**src/rtl/mvm_acc_act.sv**
```systemverilog
// Accumulates N_TERMS stochastic-MVM lane results per output and applies a sign activation.
// Optional MVM_ACC_SAT_EN: saturate on overflow instead of wrapping.
module mvm_acc_act #(
    parameter int N_LANE  = 4,
    parameter int IN_W    = 4,
    parameter int ACC_W   = 10,
    parameter int N_TERMS = 8
) (
    input  logic              i_clk_acc,
    input  logic              i_rst_acc,
    input  logic              i_ismvm,
    input  logic [IN_W-1:0]   i_wx_result [N_LANE-1:0],
    input  logic              i_clr_acc,
    input  logic              i_ready,
    output logic              o_valid,
    output logic [ACC_W-1:0]  o_acc [N_LANE-1:0],
    output logic [N_LANE-1:0] o_act,
    output logic              o_stall,
    output logic              o_drop,
    output logic [N_LANE-1:0] o_ovf
);

    typedef enum logic [1:0] {IDLE = 2'd0, GEN = 2'd1, OUT = 2'd2} state_t;

    localparam logic [7:0] LAST = 8'(N_TERMS);

    state_t             state_q, state_d;
    logic               ismvm_dly_q;
    logic [7:0]         cnt_q, cnt_d;
    logic [7:0]         cnt_inc;
    logic [ACC_W-1:0]   acc_q [N_LANE-1:0];
    logic [ACC_W-1:0]   acc_d [N_LANE-1:0];
    logic [ACC_W-1:0]   lane_nxt [N_LANE-1:0];
    logic [N_LANE-1:0]  lane_ovf;
    logic [N_LANE-1:0]  ovf_q, ovf_d;
    logic               valid_q, valid_d;
    logic               drop_q, drop_d;
    logic               cap;
    logic               last_term;

    // End of a generation window: busy was high last cycle and is low now.
    assign cap       = ismvm_dly_q & ~i_ismvm;
    assign cnt_inc   = cnt_q + 8'd1;
    assign last_term = (cnt_inc == LAST);

    for (genvar i = 0; i < N_LANE; i++) begin : g_lane
        logic [ACC_W:0] sum;
        assign sum = {acc_q[i][ACC_W-1], acc_q[i]}
                   + {{(ACC_W+1-IN_W){i_wx_result[i][IN_W-1]}}, i_wx_result[i]};
        assign lane_ovf[i] = sum[ACC_W] ^ sum[ACC_W-1];
`ifdef MVM_ACC_SAT_EN
        // sum[ACC_W] carries the sign of the true result, so it picks the rail.
        assign lane_nxt[i] = !lane_ovf[i] ? sum[ACC_W-1:0] :
                             sum[ACC_W]   ? {1'b1, {(ACC_W-1){1'b0}}} :
                                            {1'b0, {(ACC_W-1){1'b1}}};
`else
        assign lane_nxt[i] = sum[ACC_W-1:0];
`endif
        assign o_acc[i] = acc_q[i];
        assign o_act[i] = ~acc_q[i][ACC_W-1];
    end

    always_ff @(posedge i_clk_acc or negedge i_rst_acc) begin
        if (!i_rst_acc) begin
            state_q     <= IDLE;
            ismvm_dly_q <= 1'b0;
            cnt_q       <= '0;
            acc_q       <= '{default: '0};
            ovf_q       <= '0;
            valid_q     <= 1'b0;
            drop_q      <= 1'b0;
        end else begin
            state_q     <= state_d;
            ismvm_dly_q <= i_ismvm;
            cnt_q       <= cnt_d;
            acc_q       <= acc_d;
            ovf_q       <= ovf_d;
            valid_q     <= valid_d;
            drop_q      <= drop_d;
        end
    end

    always_comb begin
        state_d = state_q;
        if (i_clr_acc) begin
            state_d = IDLE;
        end else begin
            case (state_q)
                IDLE:    if (i_ismvm) state_d = GEN;
                GEN:     if (cap) state_d = last_term ? OUT : IDLE;
                OUT:     if (i_ready) state_d = IDLE;
                default: state_d = IDLE;
            endcase
        end
    end

    always_comb begin
        cnt_d   = cnt_q;
        acc_d   = acc_q;
        ovf_d   = ovf_q;
        valid_d = valid_q;
        drop_d  = drop_q;
        if (i_clr_acc) begin
            // Clear wins over a same-cycle capture or transfer; that capture is not a drop.
            cnt_d   = '0;
            acc_d   = '{default: '0};
            ovf_d   = '0;
            valid_d = 1'b0;
            drop_d  = 1'b0;
        end else begin
            case (state_q)
                GEN: if (cap) begin
                    acc_d = lane_nxt;
                    ovf_d = ovf_q | lane_ovf;
                    cnt_d = cnt_inc;
                    if (last_term) valid_d = 1'b1;
                end
                OUT: begin
                    if (cap) drop_d = 1'b1;
                    if (i_ready) begin
                        cnt_d   = '0;
                        acc_d   = '{default: '0};
                        ovf_d   = '0;
                        valid_d = 1'b0;
                    end
                end
                default: ;
            endcase
        end
    end

    assign o_valid = valid_q;
    assign o_stall = (state_q == OUT);
    assign o_drop  = drop_q;
    assign o_ovf   = ovf_q;

endmodule

```
**config.mk**
```make
export PLATFORM = asap7
export DESIGN_NAME = mvm_acc_act
export DESIGN_NICKNAME = d
export VERILOG_FILES = /design/src/rtl/mvm_acc_act.sv
export SDC_FILE = /design/constraint.sdc
export NUM_CORES = 1
export LEC_CHECK = 0
export ABC_AREA = 1
export BUFFER_PORTS_ARGS = -buffer_cell BUFx2_ASAP7_75t_R
export CAP_MARGIN = 10
export CORE_MARGIN = 1.5
export CORE_UTILIZATION = 44
export CORNER = TC
export CTS_CLUSTER_SIZE = 25
export DETAILED_ROUTE_END_ITERATION = 6
export GPL_TIMING_DRIVEN = 0
export PLACE_DENSITY = 0.68
export SETUP_SLACK_MARGIN = 5.0
export SYNTH_ARGS = -nofsm -noshare
export SYNTH_HDL_FRONTEND = slang
export SYNTH_SLANG_ARGS = --single-unit
```
**constraint.sdc**
```tcl
# times in ps, capacitances in fF
create_clock -name i_clk_acc -period 250 [get_ports i_clk_acc]
set_input_delay 50 -clock i_clk_acc [delete_from_list [all_inputs] [get_ports i_clk_acc]]
set_output_delay 50 -clock i_clk_acc [all_outputs]
set_load 0.5 [all_outputs]
```
# Yosys cells after proc, flatten, opt, wreduce, memory -nomap -nowiden
# Cells that the tools add are included.
dict set report word_totals {
  ff_bits 57
  input_bits 21
  output_inout_bits 51
  elab_cells 67
}
dict set report classes {
  n_addsub 5
  n_eq_ne 7
  muxes 26
  bitwise 11
  reduce_logical 8
}
# cell n
set ops {}
lappend ops {{$mux W40} 3}
lappend ops {{$pmux W40 S2} 1}
lappend ops {{$add A10 B4 Y11} 4}
lappend ops {{$mux W8} 3}
lappend ops {{$pmux W8 S2} 1}
lappend ops {{$mux W4} 3}
lappend ops {{$ne A3 B3 Y1 const B} 4}
lappend ops {{$mux W2} 5}
lappend ops {{$add A8 B1 Y8 const B} 1}
lappend ops {{$eq A8 B4 Y1 const B} 1}
lappend ops {{$pmux W4 S2} 1}
lappend ops {{$mux W1} 7}
lappend ops {{$pmux W2 S3} 1}
lappend ops {{$reduce_and A3 Y1} 2}
lappend ops {{$not A1 Y1} 5}
lappend ops {{$or A4 B4 Y4} 1}
lappend ops {{$reduce_and A4 Y1} 1}
lappend ops {{$reduce_bool A2 Y1} 2}
lappend ops {{$xor A1 B1 Y1} 4}
lappend ops {{$reduce_bool A3 Y1} 1}
lappend ops {{$eq A2 B1 Y1 const B} 1}
lappend ops {{$eq A2 B2 Y1 const B} 1}
lappend ops {{$logic_not A2 Y1} 1}
lappend ops {{$pmux W1 S2} 1}
lappend ops {{2 further kinds} 2}

# Logic depth before layout (Yosys ltp)
# Gate-level depths: netlist of the first run.
dict set report depth {
  ltp_word 6
  depth_mapped 11
  mapped_depth_nobuf 10
}

# Worst setup path after synthesis of the first run
# Ideal clock, no wire load.
dict set report synth_path {
  path_type {register to register}
  from {reg state_q[1]}
  to {reg acc_q, in the netlist o_acc[19]}
  setup_ps 27.5
  arrival_ps 247.7
  required_ps 222.5
  path_slack_ps -25.2
  stages_incl_launch_ff 11
  n_path_buf 2
  synth_period_minus_slack_ps 275.2
  cell_sequence {DFFASRHQNx1 -> AND2x4 -> INVx2 -> NOR2x2 -> NOR2x2 -> NAND2x2 -> NOR2x2 -> BUFx6f -> BUFx12f -> OAI21x1 -> OAI22x1}
}
dict set report synth_between {
  elab_chain_len 3
  elab_cells_between_ends 8
  classes_between {4 x eq/ne; 2 x mux; 2 x reduce/logical}
}
# item line_no
set synth_rtl {}
lappend synth_rtl {{start, declared} 27} ;# state_t state_q, state_d;
lappend synth_rtl {{start signal, assigned} 73} ;# state_q <= state_d;
lappend synth_rtl {{$eq A2 B1 Y1 / $eq A2 B2 Y1 (equally long branches)} 111} ;# case (state_q)
lappend synth_rtl {{$ne A3 B3 Y1 (no source line) (tied with other cells)} -}
lappend synth_rtl {{$reduce_and A3 Y1 (no source line) / $mux W40 (equally long branches)} -}
lappend synth_rtl {{end signal, assigned} 68} ;# acc_q <= '{default: '0};
lappend synth_rtl {{end signal, assigned} 76} ;# acc_q <= acc_d;
lappend synth_rtl {{end, declared} 31} ;# logic [ACC_W-1:0] acc_q [N_LANE-1:0];
# Parallel ways exist; a longest one is shown, timed or not.
# A chain may end at the register's enable or synchronous reset.

# Worst setup path in the final report of the first run
dict set report layout_path {
  from {reg state_q[1]}
  to {reg acc_q, in the netlist o_acc[18]}
}
# Same word-level chain as after synthesis.

==> results of run 1 <==
-- critical path, stage by stage, from the launching register on --
cell                     delay (ps)
DFFASRHQNx1_ASAP7_75t_R          75
NOR2x2_ASAP7_75t_R               24
AND3x4_ASAP7_75t_R               32
NOR2x2_ASAP7_75t_R               18
OAI21x1_ASAP7_75t_R              23
INVx2_ASAP7_75t_R                20
BUFx12f_ASAP7_75t_R              25
BUFx12f_ASAP7_75t_R              20
OAI22x1_ASAP7_75t_R              15
-- worst paths after layout --
path	from	end	slack, ps	cells after the start
setup / recovery	state_q[1]$_DFFE_PN0P_	o_acc[18]$_DFFE_PN0P_	-29	8
hold / removal	i_ismvm	ismvm_dly_q$_DFF_PN0_	9	2
setup reg to reg	state_q[1]$_DFFE_PN0P_	o_acc[18]$_DFFE_PN0P_	-29	8
hold reg to reg	o_ovf[0]$_DFFE_PN0P_	o_ovf[0]$_DFFE_PN0P_	57	1
max in group asynchronous	i_rst_acc	o_acc[22]$_DFFE_PN0P_	154	1
min in group asynchronous	i_rst_acc	o_acc[13]$_DFFE_PN0P_	41	1
-- cell type report --
type / count / area, sq um / share of cell area, %
repair buffers: 102 / 8.28 / 9.65
well taps: 92 / 2.68 / 3.12
multi-input cells: 385 / 42.2 / 49.2
clock buffers: 14 / 1.49 / 1.73
flip-flops and latches: 57 / 21.6 / 25.2
tie cells: 57 / 2.49 / 2.90
inverters: 112 / 5.21 / 6.06
plain buffers: 12 / 1.90 / 2.21
-- flip-flops by register name (all words and copies together), names as in the netlist --
register and flops:
o_valid 1, state_q 2, o_acc 40, o_ovf 4, cnt_q 8, o_drop 1, ismvm_dly_q 1
-- power by group --
group	switching (W)	internal (W)	leakage [nW]
logic	0.000407	0.000359	56.8
registers	0.0000672	0.000271	8.58
clock network	0.0000964	0.000103	1.76
total	0.000570	0.000733	67.1
-- kinds of logic (layout without fill, tap and decap cells) --
kind of cell,Yosys count,after routing,synth area share [%]
other,1,57,0.0625
DFF,57,57,30.9
AOI/OAI and AO/OA,164,164,26.3
buffers and inverters,124,240,9.47
and+or+nand+nor,180,180,23.9
xor gates and xnor gates,41,41,9.41
-- per-layer routing --
metal	up-vias	GRT usage, %	part of all wire (%)
M6	0	0	0
M1	2101	-	-
M2	2972	16.6	38
M4	47	2.81	9.0
M3	282	16.2	51
M7	-	0	0
M5	0	1.91	2.7
-- cell usage in the layout (no fill, tap or decap), types with 5 or more instances in the layout --
cell type / synthesis / layout
AND2x2_ASAP7_75t_R: 30 / 26
AND2x4_ASAP7_75t_R: 1 / 5
AO21x1_ASAP7_75t_R: 38 / 38
AO32x1_ASAP7_75t_R: 21 / 21
AOI21x1_ASAP7_75t_R: 28 / 28
BUFx2_ASAP7_75t_R: 2 / 73
BUFx3_ASAP7_75t_R: 2 / 27
BUFx4_ASAP7_75t_R: 0 / 9
BUFx6f_ASAP7_75t_R: 4 / 10
DFFASRHQNx1_ASAP7_75t_R: 57 / 57
INVx1_ASAP7_75t_R: 107 / 94
INVx2_ASAP7_75t_R: 5 / 16
NAND2x1_ASAP7_75t_R: 67 / 64
NAND2x2_ASAP7_75t_R: 4 / 7
NOR2x1_ASAP7_75t_R: 49 / 48
NOR2x2_ASAP7_75t_R: 4 / 5
OA21x2_ASAP7_75t_R: 14 / 14
OAI21x1_ASAP7_75t_R: 45 / 45
OAI22x1_ASAP7_75t_R: 15 / 15
OR2x2_ASAP7_75t_R: 8 / 8
OR3x1_ASAP7_75t_R: 7 / 7
TIEHIx1_ASAP7_75t_R: 1 / 57
XNOR2x2_ASAP7_75t_R: 21 / 21
XOR2x2_ASAP7_75t_R: 19 / 19
-- what timing repair did --
action                                  4_1_cts  5_1_grt
pin swaps                                    15        9
hold buffers                                  1        0
gates resized for setup                      21        7
setup buffers                                22        7
endpoints found under the setup margin       57       63
endpoints found under the hold margin         1        0
cloned                                        2        0
-- through the flow --
stage | hold slack [ps] | TNS, ps | std cells | setup WS [ps]
2_1_floorplan | 28.8 | -439 | 623 | -20.3
5_1_grt | 4.44 | -1618 | 831 | -36.3
4_1_cts | 6.58 | -1260 | 825 | -28.0
3_5_place_dp | 58.4 | -2116 | 786 | -55.0
6_report | 8.79 | -1108 | 831 | -29.2
3_3_place_gp | 58.4 | -2020 | 786 | -53.1
==> run summary, run 1 <==
=====================================================================================
Min Clock Period, post-route                                                   279 ps
Worst relative slew slack                                                       16.3%
Primary flip-flop cell chosen by synthesis mapping                       DFFASRHQNx1_ASAP7_75t_R
Overall die area                                                            244 sq um
IO Pins                                                                            72
Detailed-placement wirelength estimate                                        1.13 mm
Placement Cell Area                                                        80.7 sq um
Effective utilization at floorplan                                              44.8%
Total power consumption of the routed design                                0.00130 W
Leakage component of the power                                                67.1 nW
Clock latency of the later-clocked register in the worst-skew pair              62 ps
Final wirelength                                                              1.51 mm
Clock slew at reported path FFs                                                 19 ps
Clock H-tree levels                                                                 3
Max Transition Viols Final                                                          0
Std-Cell Core Area                                                          156 sq um
Count of final hold-check violations                                                0
Number of vias in the routed layout                                             5,402
Type of element launching the critical path                                 flip-flop
Drt first pass iters                                                                4
Leading cell types by count after synthesis                              INVx1_ASAP7_75t_R (107), NAND2x1_ASAP7_75t_R (67), DFFASRHQNx1_ASAP7_75t_R (57), NOR2x1_ASAP7_75t_R (49), OAI21x1_ASAP7_75t_R (45)
Finished Core Util                                                              54.9%
Post-DR vias/cell                                                                6.50
Cell count after synthesis                                                        567
M2 WL                                                                     568 microns
Type of the most critical hold path                                            in2reg
Number of buffers inserted during clock tree synthesis                              9
Post-synthesis register bit count                                                  57
Proportion of layout cells with a drive suffix above 1                          34.2%
Largest net degree at the start of global routing                                  58
# port buffers                                                                     71
Height of the chip                                                       15.6 microns
Total of endpoints with negative setup slack in the final report                   54
Start-to-end type of the worst setup path                                     reg2reg
Length of routed M3 wiring                                                766 microns
Data arrival time of the critical path                                         320 ps
Count of different cell masters after synthesis                                    34
Count of fill cells added during filler insertion                                 866
Clock net sink count                                                               57
Warning count from the yosys run                                                    1
Maximum Capacitance Violations                                                      0
Mean instance size in the synthesized netlist                             0.124 sq um
Cell type contributing the most total cell area after synthesis          DFFASRHQNx1_ASAP7_75t_R
Worst Slack Setup Final                                                      -29.2 ps
Final Wtd Congestion                                                            0.556
Placement row count                                                                46
Width of the die                                                         15.6 microns
Ratio of final minimum period to clock period                                    112%
Part of the Yosys area used for sequential elements                             30.9%
Clock tree root driver cell                                              BUFx4_ASAP7_75t_R
Number of antenna repair diodes                                                     0
Setup skew after layout                                                       3.55 ps
Nets                                                                              757
Vias in the first global route                                                  5,156
Violations in the final reports                                          negative setup slack
Clock tree buffer depth                                                             2
Share of Yosys cell area claimed by the top area cell type                      30.9%
Routed len/inst                                                          1.82 microns
Cell types occupying the most area after synthesis                       DFFASRHQNx1_ASAP7_75t_R (31%), NAND2x1_ASAP7_75t_R (8.4%), OAI21x1_ASAP7_75t_R (7.5%), INVx1_ASAP7_75t_R (6.7%), NOR2x1_ASAP7_75t_R (6.1%)
Total overflow reported by the global router                                        0
Worst-path maximum fanout                                                           7
Outcome                                                                  finished with violations
Transition time of the tightest slew-check pin                                 268 ps
Routed wl M4                                                              136 microns
IR Drop Worst-Case VDD                                                        3420 uV
First-pass GRT wire length                                                    2.45 mm
DRC violation count after routing                                                   0
Clock tree from TritonCTS                                                        done
Count of routing violations after the opening detailed-route iteration             80
Setup repair after global routing missed its margin                               yes
Share of flip-flops with an asynchronous set or reset                            100%
PwrDens                                                                  15,200 nW/um^2
Top-count cell post-synth                                                INVx1_ASAP7_75t_R
Synthesized cell area                                                      70.0 sq um
Relative area change from synthesis to final layout                             22.6%
Worst Setup End Kind                                                        flip-flop
FMAX                                                                         3580 MHz
Final std cell area, no fill                                               85.9 sq um
Final ANT Viol Nets                                                                 0
Worst Path Required                                                            291 ps
Total global-route track usage                                                  7.73%
=====================================================================================
No activity file was read; power rests on OpenSTA's default activity.
==> inputs of run 2 (changes only) <==
--- a/config.mk
+++ b/config.mk
@@ -5,7 +5,6 @@
 export SDC_FILE = /design/constraint.sdc
 export NUM_CORES = 1
 export LEC_CHECK = 0
-export ABC_AREA = 1
 export BUFFER_PORTS_ARGS = -buffer_cell BUFx2_ASAP7_75t_R
 export CAP_MARGIN = 10
 export CORE_MARGIN = 1.5
@@ -14,6 +13,7 @@
 export CTS_CLUSTER_SIZE = 25
 export DETAILED_ROUTE_END_ITERATION = 6
 export GPL_TIMING_DRIVEN = 0
+export MAX_ROUTING_LAYER = M5
 export PLACE_DENSITY = 0.68
 export SETUP_SLACK_MARGIN = 5.0
 export SYNTH_ARGS = -nofsm -noshare
==> run summary, run 2 <==
=====================================================================================
Outcome                                                                  finished with violations
Violations in the final reports                                          negative setup slack
Count of different cell masters after synthesis                                    43
# port buffers                                                                     68
Total global-route track usage                                                  11.5%
Final wirelength                                                              1.75 mm
Vias in the first global route                                                  5,366
Top-count cell post-synth                                                INVx1_ASAP7_75t_R
Number of buffers inserted during clock tree synthesis                              9
CP max stage cell                                                        DFFASRHQNx1_ASAP7_75t_R
Worst hold slack after final layout                                           7.31 ps
Number of antenna repair diodes                                                     0
Internal Pwr Total                                                         0.000666 W
Clock tree from TritonCTS                                                        done
Start-to-end type of the worst setup path                                     reg2reg
Post-DR vias/cell                                                                7.14
Clock H-tree levels                                                                 3
Net switching fraction of the power                                             37.2%
Cell count after synthesis                                                        527
Maximum Capacitance Violations                                                      0
Worst-path maximum fanout                                                           5
Type of element launching the critical path                                 flip-flop
Worst Setup End Kind                                                        flip-flop
Clock tree root driver cell                                              BUFx4_ASAP7_75t_R
Total of endpoints with negative setup slack in the final report                   48
Overall die area                                                            233 sq um
Cell types occupying the most area after synthesis                       DFFASRHQNx1_ASAP7_75t_R (33%), AO21x1_ASAP7_75t_R (6.9%), OAI21x1_ASAP7_75t_R (5.6%), AND3x1_ASAP7_75t_R (4.9%), XNOR2x2_ASAP7_75t_R (4.8%)
Worst Slack Setup Final                                                      -62.2 ps
Cell type contributing the most total cell area after synthesis          DFFASRHQNx1_ASAP7_75t_R
Proportion of layout cells with a drive suffix above 1                          45.3%
Detailed-placement wirelength estimate                                        1.14 mm
Std-Cell Core Area                                                          145 sq um
Nets                                                                              765
Data arrival time of the critical path                                         357 ps
Effective utilization at floorplan                                              45.6%
Leakage component of the power                                                88.4 nW
Part of the power in combinational logic                                        54.8%
Largest net degree at the start of global routing                                  58
Family with the most delay on the worst path                             compound AO/OA/AOI/OAI gates
Clock slew at reported path FFs                                                 21 ps
CP max stage delay                                                              71 ps
Primary flip-flop cell chosen by synthesis mapping                       DFFASRHQNx1_ASAP7_75t_R
Crit path buffers/inverters                                                         1
Worst relative slew slack                                                       13.4%
Setup repair after global routing missed its margin                               yes
Clock net sink count                                                               57
FMAX                                                                         3200 MHz
Mean instance size in the synthesized netlist                             0.126 sq um
Most common library cell in the layout ignoring fill and taps            BUFx3_ASAP7_75t_R
IR Drop Worst-Case VDD                                                        3250 uV
Number of vias in the routed layout                                             5,979
DRC violation count after routing                                                   0
Share of flip-flops with an asynchronous set or reset                            100%
Count of final hold-check violations                                                0
Routed len/inst                                                          2.09 microns
Transition time of the tightest slew-check pin                                 277 ps
First-pass GRT wire length                                                    2.63 mm
Post-synthesis register bit count                                                  57
PwrDens                                                                  11,600 nW/um^2
Top library cells by usage in the layout, fill and taps aside            BUFx3_ASAP7_75t_R (72), BUFx2_ASAP7_75t_R (68), DFFASRHQNx1_ASAP7_75t_R (57), TIEHIx1_ASAP7_75t_R (57), INVx1_ASAP7_75t_R (55)
Relative area change from synthesis to final layout                             38.0%
Sequential share of power                                                       23.2%
Height of the chip                                                       15.3 microns
Warning count from the yosys run                                                    1
Final ANT Viol Nets                                                                 0
Clock tree buffer depth                                                             2
Min Clock Period, post-route                                                   312 ps
Setup skew after layout                                                       4.10 ps
Sw power                                                                   0.000396 W
Part of the Yosys area used for sequential elements                             32.7%
Drt first pass iters                                                                4
Clock latency of the later-clocked register in the worst-skew pair              62 ps
Finished Core Util                                                              63.0%
Synthesized cell area                                                      66.2 sq um
Count of routing violations after the opening detailed-route iteration            100
Largest register FFs                                                               40
Placement row count                                                                44
Ratio of final minimum period to clock period                                    125%
Part of the total power dissipated in the clock network                         22.0%
Max Transition Viols Final                                                          0
Worst Path Required                                                            295 ps
Leading cell types by count after synthesis                              INVx1_ASAP7_75t_R (69), DFFASRHQNx1_ASAP7_75t_R (57), AO21x1_ASAP7_75t_R (52), AND3x1_ASAP7_75t_R (37), OAI21x1_ASAP7_75t_R (32)
IO Pins                                                                            72
Type of the most critical hold path                                            in2reg
Total overflow reported by the global router                                        0
Width of the die                                                         15.3 microns
Cell Chain, Critical Path                                                OA211x2 > OR3x2 > BUFx6f > AO32x1 > AO221x1 > XOR2x2 > AO22x2
Share of Yosys cell area claimed by the top area cell type                      32.7%
Final Wtd Congestion                                                            0.552
=====================================================================================
-- run 2: cell count changes after synthesis, moves of 18 or more --
cell | before | now
INVx1_ASAP7_75t_R | 107 | 69
BUFx2_ASAP7_75t_R | 2 | 26
NOR2x1_ASAP7_75t_R | 49 | 17
NAND2x1_ASAP7_75t_R | 67 | 24
AND3x1_ASAP7_75t_R | 3 | 37
AOI21x1_ASAP7_75t_R | 28 | 10
-- run 2: worst register-to-register path, stage delays in order, from the launching register on --
cell                     delay, ps
DFFASRHQNx1_ASAP7_75t_R         71
OA211x2_ASAP7_75t_R             49
OR3x2_ASAP7_75t_R               40
BUFx6f_ASAP7_75t_R              22
AO32x1_ASAP7_75t_R              29
AO221x1_ASAP7_75t_R             30
XOR2x2_ASAP7_75t_R              33
AO22x2_ASAP7_75t_R              20
-- run 2: final timing paths --
check                                         to  cells past startpoint                  start  slack [ps]
setup reg to reg            o_ovf[2]$_DFFE_PN0P_                      7  o_acc[21]$_DFFE_PN0P_         -62
hold / removal             ismvm_dly_q$_DFF_PN0_                      2                i_ismvm           7
max in group asynchronous  o_acc[16]$_DFFE_PN0P_                      1              i_rst_acc         152
hold reg to reg              o_valid$_DFFE_PN0P_                      1    o_valid$_DFFE_PN0P_          57
setup / recovery            o_ovf[2]$_DFFE_PN0P_                      7  o_acc[21]$_DFFE_PN0P_         -62
min in group asynchronous  o_acc[28]$_DFFE_PN0P_                      1              i_rst_acc          39
-- run 2: kinds of logic (layout without fill, tap and decap cells) --
logic type | count (synthesis) | after routing | synth area share (%)
simple gates | 172 | 173 | 24.6
compound gates | 166 | 166 | 27.9
buf+inv | 106 | 271 | 8.81
flops | 57 | 57 | 32.7
xor+xnor | 23 | 23 | 5.60
fa+ha+maj | 2 | 2 | 0.397
other cells | 1 | 57 | 0.0661
-- run 2: what timing repair did --
| item | in CTS | in global routing |
|---|---|---|
| endpoints found under the hold margin | 1 | 0 |
| hold buffers | 1 | 0 |
| resized for setup | 63 | 68 |
| pin swaps | 45 | 55 |
| setup buffers | 44 | 34 |
| setup endpoints to repair | 62 | 80 |
| gates cloned | 3 | 4 |
-- run 2: power groups by stage --
stage / combinational, W / sequential [W] / clock, W
floorplan: 0.000360 / 0.000252 / 0
global placement: 0.000438 / 0.000257 / 0
global route: 0.000606 / 0.000249 / 0.000247
detailed placement: 0.000445 / 0.000257 / 0
finish: 0.000583 / 0.000246 / 0.000233
CTS: 0.000532 / 0.000248 / 0.000236
-- run 2: metal layers --
layer	routed length, microns	track usage, %
M5	60	2.84
M3	879	18.1
M6	0	-
M7	0	-
M2	649	20.1
M4	161	1.81
-- run 2: stage by stage --
stage	std cells	setup TNS, ps	area (sq um)	setup slack [ps]	power (W)
finish	837	-1173	91.3	-62.2	0.00106
global route	837	-1434	91.3	-65.2	0.00110
CTS	803	-1043	85.7	-67.0	0.00102
detailed placement	739	-2265	77.1	-86.5	0.000702
global placement	739	-2150	77.1	-82.6	0.000695
floorplan	583	-922	69.6	-69.9	0.000611
-- run 2: area by class of cell --
cell class,instances,area (sq um)
Fill cell,761,53.7
Multi-Input combinational cell,364,40.2
Sequential cell,57,21.6
Timing Repair Buffer,149,14.6
Buffer,32,4.30
Inverter,74,3.70
Tap cell,88,2.57
Tie cell,57,2.49
Clock buffer,15,1.79
Clock inverter,1,0.0729
==> inputs of run 3 (changes only) <==
--- a/config.mk
+++ b/config.mk
@@ -14,8 +14,9 @@
 export DETAILED_ROUTE_END_ITERATION = 6
 export GPL_TIMING_DRIVEN = 0
 export MAX_ROUTING_LAYER = M5
-export PLACE_DENSITY = 0.68
+export PLACE_DENSITY = 0.71
 export SETUP_SLACK_MARGIN = 5.0
+export SKIP_LAST_GASP = 1
 export SYNTH_ARGS = -nofsm -noshare
 export SYNTH_HDL_FRONTEND = slang
 export SYNTH_SLANG_ARGS = --single-unit
==> run summary, run 3 (same netlist as run 2, synthesis figures left out) <==
=====================================================================================
Number of antenna repair diodes                                                     0
Net switching fraction of the power                                             38.8%
First-pass GRT wire length                                                    2.60 mm
Final ANT Viol Nets                                                                 0
Effective utilization at floorplan                                              45.6%
Worst Setup End Kind                                                        flip-flop
Nets                                                                              763
Worst-path maximum fanout                                                           4
Height of the chip                                                       15.3 microns
Sequential cell area                                                       21.6 sq um
Worst relative slew slack                                                       14.7%
Std-Cell Core Area                                                          145 sq um
Part of the power in combinational logic                                        54.8%
IR Drop Worst-Case VDD                                                        3330 uV
IO Pins                                                                            72
Number of vias in the routed layout                                             5,910
Largest register FFs                                                               40
Total global-route track usage                                                  11.4%
Relative area change from synthesis to final layout                             35.6%
Detailed-placement wirelength estimate                                        1.12 mm
Clock net sink count                                                               57
Total overflow reported by the global router                                        0
Type of the most critical hold path                                            in2reg
Drt first pass iters                                                                3
Post-DR vias/cell                                                                7.08
Maximum Capacitance Violations                                                      0
Placement Cell Area                                                        77.1 sq um
Transition time of the tightest slew-check pin                                 273 ps
Clock H-tree levels                                                                 3
Count of routing violations after the opening detailed-route iteration            121
Routed len/inst                                                          2.06 microns
Placement row count                                                                44
Length of routed M3 wiring                                                846 microns
Clock tree root driver cell                                              BUFx4_ASAP7_75t_R
Type of element launching the critical path                                 flip-flop
FMAX                                                                         3230 MHz
Most common library cell in the layout ignoring fill and taps            BUFx3_ASAP7_75t_R
Total area of multi-input combinational cells                              40.0 sq um
PwrDens                                                                  11,500 nW/um^2
M2 WL                                                                     654 microns
Clock tree buffer depth                                                             2
Clock tree from TritonCTS                                                        done
Setup repair after global routing missed its margin                               yes
# port buffers                                                                     68
DRC violation count after routing                                                   0
Count of fill cells added during filler insertion                                 759
Part of the total power dissipated in the clock network                         21.4%
Largest net degree at the start of global routing                                  58
Worst Path Required                                                            295 ps
Vias in the first global route                                                  5,353
Final std cell area, no fill                                               89.7 sq um
Setup skew after layout                                                       4.35 ps
Sw power                                                                   0.000401 W
Total of endpoints with negative setup slack in the final report                   50
Ratio of final minimum period to clock period                                    124%
Number of buffers inserted during clock tree synthesis                              9
Count of final hold-check violations                                                0
Violations in the final reports                                          negative setup slack
Total power consumption of the routed design                                0.00103 W
Internal Pwr Total                                                         0.000633 W
Start-to-end type of the worst setup path                                     reg2reg
Top library cells by usage in the layout, fill and taps aside            BUFx3_ASAP7_75t_R (79), BUFx2_ASAP7_75t_R (68), DFFASRHQNx1_ASAP7_75t_R (57), TIEHIx1_ASAP7_75t_R (57)
Sequential share of power                                                       23.8%
Overall die area                                                            233 sq um
Width of the die                                                         15.3 microns
Max Transition Viols Final                                                          0
Routed wl M4                                                              159 microns
Data arrival time of the critical path                                         354 ps
Final Wtd Congestion                                                            0.590
Final wirelength                                                              1.72 mm
Min Clock Period, post-route                                                   309 ps
Clock slew at reported path FFs                                                 22 ps
Clock latency of the later-clocked register in the worst-skew pair              63 ps
Leakage component of the power                                                83.8 nW
Outcome                                                                  finished with violations
Proportion of layout cells with a drive suffix above 1                          45.4%
Worst Slack Setup Final                                                      -59.2 ps
=====================================================================================
run 3: cell types whose count changed in the layout (fill, tap and decap cells not counted), sizes merged:
cell,previous run,this run
INV,75,78
AND3,38,37
BUF,196,192
run 3: timing repair:
item	CTS	global route
setup buffers	54	25
hold buffers	1	0
endpoints found under the setup margin	61	82
pin swaps	45	39
endpoints found under the hold margin	1	0
cloned	5	2
resized for setup	54	53
run 3: power groups by stage:
stage               Clock (W)  Sequential (W)  Combinational (W)
finish               0.000221        0.000246           0.000567
global route         0.000233        0.000248           0.000591
CTS                  0.000224        0.000246           0.000522
detailed placement          0        0.000257           0.000444
global placement            0        0.000257           0.000439
floorplan                   0        0.000252           0.000360
run 3: critical path: stages, from the launching register on:
cell and delay, ps:
DFFASRHQNx1_ASAP7_75t_R 67, OA211x2_ASAP7_75t_R 45, OR3x2_ASAP7_75t_R 40, OR5x1_ASAP7_75t_R 48, OA211x2_ASAP7_75t_R 37, XOR2x2_ASAP7_75t_R 33
AO22x2_ASAP7_75t_R 20
run 3: layer usage:
| layer | vias to the layer above | part of all wire (%) | global-route usage (%) |
|---|---|---|---|
| M2 | 3239 | 38 | 20.0 |
| M5 | 0 | 3.6 | 2.99 |
| M3 | 397 | 49 | 17.6 |
| M1 | 2220 | - | - |
| M4 | 54 | 9.2 | 1.78 |
| M7 | - | 0 | - |
| M6 | 0 | 0 | - |
run 3: per-stage QoR:
step                setup TNS, ps  setup slack, ps  hold slack [ps]  utilization, %  std cells
finish                      -1038            -59.2             6.12            61.9        835
global route                -1309            -62.6             2.19            61.9        835
CTS                          -916            -62.5             3.25            59.5        813
detailed placement          -2319            -84.3             58.6            53.2        739
global placement            -2172            -80.9             58.7            53.2        739
floorplan                    -922            -69.9             28.8               -        583
run 3: final timing paths:
| kind | start | end | slack, ps | cells past startpoint |
|---|---|---|---|---|
| min | i_clr_acc | state_q[1]$_DFFE_PN0P_ | 6 | 2 |
| min in group asynchronous | i_rst_acc | o_acc[25]$_DFFE_PN0P_ | 34 | 1 |
| max reg2reg | o_acc[21]$_DFFE_PN0P_ | o_ovf[2]$_DFFE_PN0P_ | -59 | 6 |
| min reg2reg | o_valid$_DFFE_PN0P_ | o_valid$_DFFE_PN0P_ | 56 | 1 |
| max in group asynchronous | i_rst_acc | o_acc[32]$_DFFE_PN0P_ | 155 | 1 |
| max | o_acc[21]$_DFFE_PN0P_ | o_ovf[2]$_DFFE_PN0P_ | -59 | 6 |
run 3: layout make-up:
class / instances / area share [%]
multi-input cells: 363 / 44.6
inverters: 74 / 4.08
clock inverters: 4 / 0.341
tie cells: 57 / 2.78
well taps: 88 / 2.86
plain buffers: 32 / 4.40
flip-flops and latches: 57 / 24.1
repair buffers: 148 / 15.3
clock buffers: 12 / 1.61
